$ cat config.mk
export PLATFORM = asap7
export DESIGN_NAME = button_step_conditioner
export DESIGN_NICKNAME = d
export VERILOG_FILES = /design/src/rtl/btn_pkg.sv /design/src/rtl/button_step_conditioner_sync_debounce.sv /design/src/rtl/button_step_conditioner.sv
export SDC_FILE = /design/constraint.sdc
export NUM_CORES = 1
export LEC_CHECK = 0
export BUFFER_PORTS_ARGS = -buffer_cell BUFx3_ASAP7_75t_R
export CORE_MARGIN = 0.75
export CORE_UTILIZATION = 62
export CORNER = WC
export CTS_CLUSTER_DIAMETER = 20
export DETAILED_ROUTE_END_ITERATION = 8
export MAX_ROUTING_LAYER = M5
export PLACE_DENSITY = 0.81
export SYNTH_ARGS = -nofsm -noshare
export SYNTH_HDL_FRONTEND = slang
export SYNTH_SLANG_ARGS = --single-unit
$ cat constraint.sdc
# times in ps, capacitances in fF
create_clock -name clk_in -period 760 [get_ports clk_in]
set_clock_uncertainty 15 [all_clocks]
set_input_delay 114 -clock clk_in [delete_from_list [all_inputs] [get_ports clk_in]]
set_output_delay 114 -clock clk_in [all_outputs]
set_load 5 [all_outputs]
$ cat src/rtl/btn_pkg.sv
// Shared types and default timing constants for board push-button conditioning.
package btn_pkg;

  typedef enum logic [1:0] {
    IDLE        = 2'd0,
    HELD_DELAY  = 2'd1,
    HELD_REPEAT = 2'd2
  } btn_state_e;

  localparam int unsigned CLK_HZ              = 50_000_000;
  localparam int unsigned DEBOUNCE_20MS       = CLK_HZ / 50;
  localparam int unsigned REPEAT_DELAY_500MS  = CLK_HZ / 2;
  localparam int unsigned REPEAT_PERIOD_200MS = CLK_HZ / 5;

  // Counter width able to hold any value up to n, with one spare bit.
  function automatic int unsigned cnt_width(input int unsigned n);
    return int'($clog2(n)) + 1;
  endfunction

  function automatic int unsigned max2(input int unsigned a, input int unsigned b);
    return (a > b) ? a : b;
  endfunction

endpackage

$ cat src/rtl/button_step_conditioner_sync_debounce.sv
// Two-FF synchroniser, stability-count debouncer and press/release edge pulses.
module sync_debounce
  import btn_pkg::*;
#(
  parameter int unsigned DEBOUNCE_CYCLES = DEBOUNCE_20MS
) (
  input  logic clk_in,
  input  logic rst,
  input  logic raw,
  output logic level,
  output logic press_pulse,
  output logic release_pulse,
  output logic press_c,
  output logic release_c
);

  localparam int unsigned CNT_W = cnt_width(DEBOUNCE_CYCLES);

  logic             s1;
  logic             s0;
  logic [CNT_W-1:0] db_cnt;
  logic             accept_c;

  // A level change is accepted once the synchronised input has disagreed long enough.
  assign accept_c  = (s0 != level) && (db_cnt == CNT_W'(DEBOUNCE_CYCLES - 1));
  assign press_c   = accept_c && !level;
  assign release_c = accept_c && level;

  // Bring the asynchronous button into the clock domain.
  always_ff @(posedge clk_in) begin
    if (rst) begin
      s1 <= 1'b0;
      s0 <= 1'b0;
    end else begin
      s1 <= raw;
      s0 <= s1;
    end
  end

  // Count consecutive disagreeing cycles; toggle the level and pulse on acceptance.
  always_ff @(posedge clk_in) begin
    if (rst) begin
      db_cnt        <= '0;
      level         <= 1'b0;
      press_pulse   <= 1'b0;
      release_pulse <= 1'b0;
    end else begin
      press_pulse   <= press_c;
      release_pulse <= release_c;
      if (s0 == level) begin
        db_cnt <= '0;
      end else if (accept_c) begin
        db_cnt <= '0;
        level  <= ~level;
      end else begin
        db_cnt <= db_cnt + CNT_W'(1);
      end
    end
  end

endmodule

$ cat src/rtl/button_step_conditioner.sv
// Frequency-select button conditioner: debounced level, edge pulses and auto-repeat steps.
module button_step_conditioner
  import btn_pkg::*;
#(
  parameter int unsigned DEBOUNCE_CYCLES      = DEBOUNCE_20MS,
  parameter bit          REPEAT_EN            = 1'b1,
  parameter int unsigned REPEAT_DELAY_CYCLES  = REPEAT_DELAY_500MS,
  parameter int unsigned REPEAT_PERIOD_CYCLES = REPEAT_PERIOD_200MS
) (
  input  logic clk_in,
  input  logic rst,
  input  logic btn_raw,
  output logic btn_level,
  output logic press_pulse,
  output logic release_pulse,
  output logic step_pulse,
  output logic repeat_active
);

  localparam int unsigned RP_MAX = max2(max2(REPEAT_DELAY_CYCLES, REPEAT_PERIOD_CYCLES),
                                        DEBOUNCE_CYCLES);
  localparam int unsigned RP_W   = cnt_width(RP_MAX);

  logic            press_c;
  logic            release_c;
  btn_state_e      state;
  btn_state_e      state_next;
  logic [RP_W-1:0] rp_cnt;
  logic [RP_W-1:0] rp_cnt_next;
  logic            repeat_c;

  sync_debounce #(
    .DEBOUNCE_CYCLES (DEBOUNCE_CYCLES)
  ) u_sync_debounce (
    .clk_in        (clk_in),
    .rst           (rst),
    .raw           (btn_raw),
    .level         (btn_level),
    .press_pulse   (press_pulse),
    .release_pulse (release_pulse),
    .press_c       (press_c),
    .release_c     (release_c)
  );

  // Repeat FSM next state; a release always wins and suppresses any repeat pulse.
  always_comb begin
    state_next  = state;
    rp_cnt_next = rp_cnt;
    repeat_c    = 1'b0;
    unique case (state)
      IDLE: begin
        if (press_c) begin
          state_next  = HELD_DELAY;
          rp_cnt_next = '0;
        end
      end
      HELD_DELAY: begin
        if (!REPEAT_EN) begin
          rp_cnt_next = '0;
        end else if (rp_cnt == RP_W'(REPEAT_DELAY_CYCLES - 1)) begin
          repeat_c    = 1'b1;
          rp_cnt_next = '0;
          state_next  = HELD_REPEAT;
        end else begin
          rp_cnt_next = rp_cnt + RP_W'(1);
        end
      end
      HELD_REPEAT: begin
        if (rp_cnt == RP_W'(REPEAT_PERIOD_CYCLES - 1)) begin
          repeat_c    = 1'b1;
          rp_cnt_next = '0;
        end else begin
          rp_cnt_next = rp_cnt + RP_W'(1);
        end
      end
      default: begin
        state_next  = IDLE;
        rp_cnt_next = '0;
      end
    endcase
    if (release_c) begin
      state_next  = IDLE;
      rp_cnt_next = '0;
      repeat_c    = 1'b0;
    end
  end

  // State, repeat counter and registered step/repeat outputs.
  always_ff @(posedge clk_in) begin
    if (rst) begin
      state         <= IDLE;
      rp_cnt        <= '0;
      step_pulse    <= 1'b0;
      repeat_active <= 1'b0;
    end else begin
      state         <= state_next;
      rp_cnt        <= rp_cnt_next;
      step_pulse    <= press_c | repeat_c;
      repeat_active <= (state_next == HELD_REPEAT);
    end
  end

endmodule
==> reports/metrics.yaml <==
run_status:
  status: "finished, final reports clean"
synthesis:
  ys_seq_area_share_pct: 34.7
  ys_warn_count: 1
  synth_area_leaders: "DFFHQNx1, NAND2x1, AND2x2, OR3x1, AND3x1"
  mappedNetlistArea_um2: 46.2
  syn_nets: 373
  synthCells: 370
  synth_cell_types: 29
  ys_async_sr_fraction_pct: 0
  synth_top_area_cell: "DFFHQNx1"
  synthFlopType: "DFFHQNx1"
  synth.top_cell.area_share_pct: 34.7
  synth.avg_cell_area_um2: 0.125
  ys_seq_elements: 55
floorplanning:
  start_util_pct: 64.4
  dieArea_um2: 103
  dieHeight_um: 10.1
  rows: 31
  io_pins: 8
  die_x_um: 10.1
  core_area_um2: 71.9
global_route:
  grt_usage_pct: 12.5
  grt_overflow: 0
  grt_pass1_wl_mm: 1.29
  grt_pass1_vias: 2903
  top_usage_layer: "M2"
  grt_max_degree: 23
  gr-usage-m3_pct: 20.4
  grt_util_m4_pct: 1.74
  use_m2_pct: 22.4
power_and_ir_drop:
  seq_power_share_pct: 65.6
  power_leakage_nw: 629
  p_int_mw: 0.0798
  p_sw_share_pct: 21.7
  total_power_mw: 0.103
  powerDensity_nw_per_um2: 2120
  p_sw_mw: 0.0223
  p_clk_share_pct: 32.0
  ir_worst_vdd_v: 0.000708
  p_comb_share_pct: 2.4
clock_tree:
  clk_latency_ps: 89
  holdBufCountCts: 0
  cts_root_buf: "BUFx2"
  tritoncts: "built"
  cts_resized: 0
  cts_max_level: 2
  cts_buffers: 5
  clockBufferDepth: 2
  cts.sinks: 55
  postCtsSetupRepairBufs: 0
  path_clk_slew_ps: 77
timing:
  slew_headroom_pct: 50.1
  worst_slew_pin_slew_ps: 160
  holdWs_ps: 12.2
  post-route-min-period_ps: 617
  final_hold_viol_count: 0
  fin_setup_tns_ps: 0
  setup_viol: 0
  fmax_ghz: 1.62
  fin_crit_sh_pct: 81.2
  setup_ws_ps: 143
  finalMaxSlewViolations: 0
  rsz0062_at_grt: "false"
finish:
  ff_latch_area_um2: 16.0
  drive_gt1_share_pct: 26.6
  fillCellCount: 375
  fin_cells: 434
  multi_input_area_um2: 27.3
  finalNetCount: 374
  syn2layout_area_growth_pct: 4.92
  final_common_cell: "DFFHQNx1"
  final_cell_mix: "DFFHQNx1, NAND2x1, INVx1"
  antenna_cells: 0
route:
  detail-route-antenna-nets: 0
  drt-total-wl_um: 757
  dr.pass1.iters: 4
  drt_iter0_markers: 76
  detail_route.wl_per_cell_um: 1.74
  via_count: 3218
  vias_per_cell: 7.41
  drc_errors: 0
placed_design:
  place_inst: 426
  gp_congestion: 0.675
  dp_hpwl_um: 569
  place.port_buffers: 7
  place_ws_ps: 157
worst_setup_path:
  worst_ep_required_time_ps: 813
  r2r_cells: 6
  end_kind: "register"
  crit_path_max_fanout: 6
  critical_path_class: "reg2reg"
  cp-start-kind: "register"
  crit_arrival_ps: 670
hold_path:
  hold_class: "in2reg"
  whs_path_depth: 2
job:
  max_cap_violations: 0
flip-flops by register name (all words and copies together), names as in the netlist:
signal	count
rp_cnt	26
state	1
u_sync_debounce.press_pulse	1
step_pulse	1
repeat_active	1
u_sync_debounce.release_pulse	1
u_sync_debounce.db_cnt	21
u_sync_debounce.s0	1
u_sync_debounce.s1	1
u_sync_debounce.level	1
cell usage after synthesis, types with 15 or more instances:
| master | number |
|---|---|
| AND2x2 | 22 |
| AND3x1 | 21 |
| BUFx2 | 20 |
| DFFHQNx1 | 55 |
| INVx1 | 34 |
| NAND2x1 | 37 |
| NOR2x1 | 15 |
| OA21x2 | 15 |
| OR2x2 | 15 |
| OR3x1 | 22 |
| OR4x1 | 16 |
cell families after synthesis:
kind of cell	Yosys count	synth area share [%]
XOR/XNOR	9	3.15
buffers and inverters	54	6.37
AND/OR/NAND/NOR	175	35.8
AO/OA/AOI/OAI	77	20.0
flip-flops	55	34.7
critical path: stages, from the launching register on:
cell and delay [ps]:
DFFHQNx1 118, OR5x2 108, OR5x2 104, OR5x2 104, OR3x1 63, XOR2x2 58
AND2x4 26
power groups by stage:
stage	clock network (mW)	logic, mW	registers, mW
global route	0.0352	0.00256	0.0675
CTS	0.0333	0.00245	0.0674
finish	0.0329	0.00248	0.0674
floorplan	0	0.00211	0.0702
detailed placement	0	0.00245	0.0702
global placement	0	0.00246	0.0702
final timing paths:
kind	from	end	slack [ps]
setup / recovery	u_sync_debounce.db_cnt[0]$_SDFF_PP0_	u_sync_debounce.db_cnt[18]$_SDFF_PP0_	143
hold / removal	rst	u_sync_debounce.s0$_SDFF_PP0_	12
setup reg to reg	u_sync_debounce.db_cnt[0]$_SDFF_PP0_	u_sync_debounce.db_cnt[18]$_SDFF_PP0_	143
hold reg to reg	u_sync_debounce.s1$_SDFF_PP0_	u_sync_debounce.s0$_SDFF_PP0_	55
through the flow:
| step | area, um2 | util [%] |
|---|---|---|
| after detailed placement | 47.8 | 66.5 |
| after global routing | 48.5 | 67.5 |
| after floorplan | 46.2 | - |
| final | 48.5 | 67.5 |
| after CTS | 48.5 | 67.5 |
| after global placement | 47.8 | 66.5 |
layer usage:
layer	wire length (um)	up-vias
M2	302	1741
M5	8	0
M1	-	1306
M3	395	156
M4	51	15
M6	0	0
M7	0	-
cell type report:
cell class                 count  area share (%)
tap                           62            3.73
clock buffer                   7            1.41
inverter                      34            3.06
sequential                    55            33.1
timing repair buffer          14            2.40
multi-input combinational    261            56.2
clock inverter                 1           0.150
(Power assumes the default switching activity.)
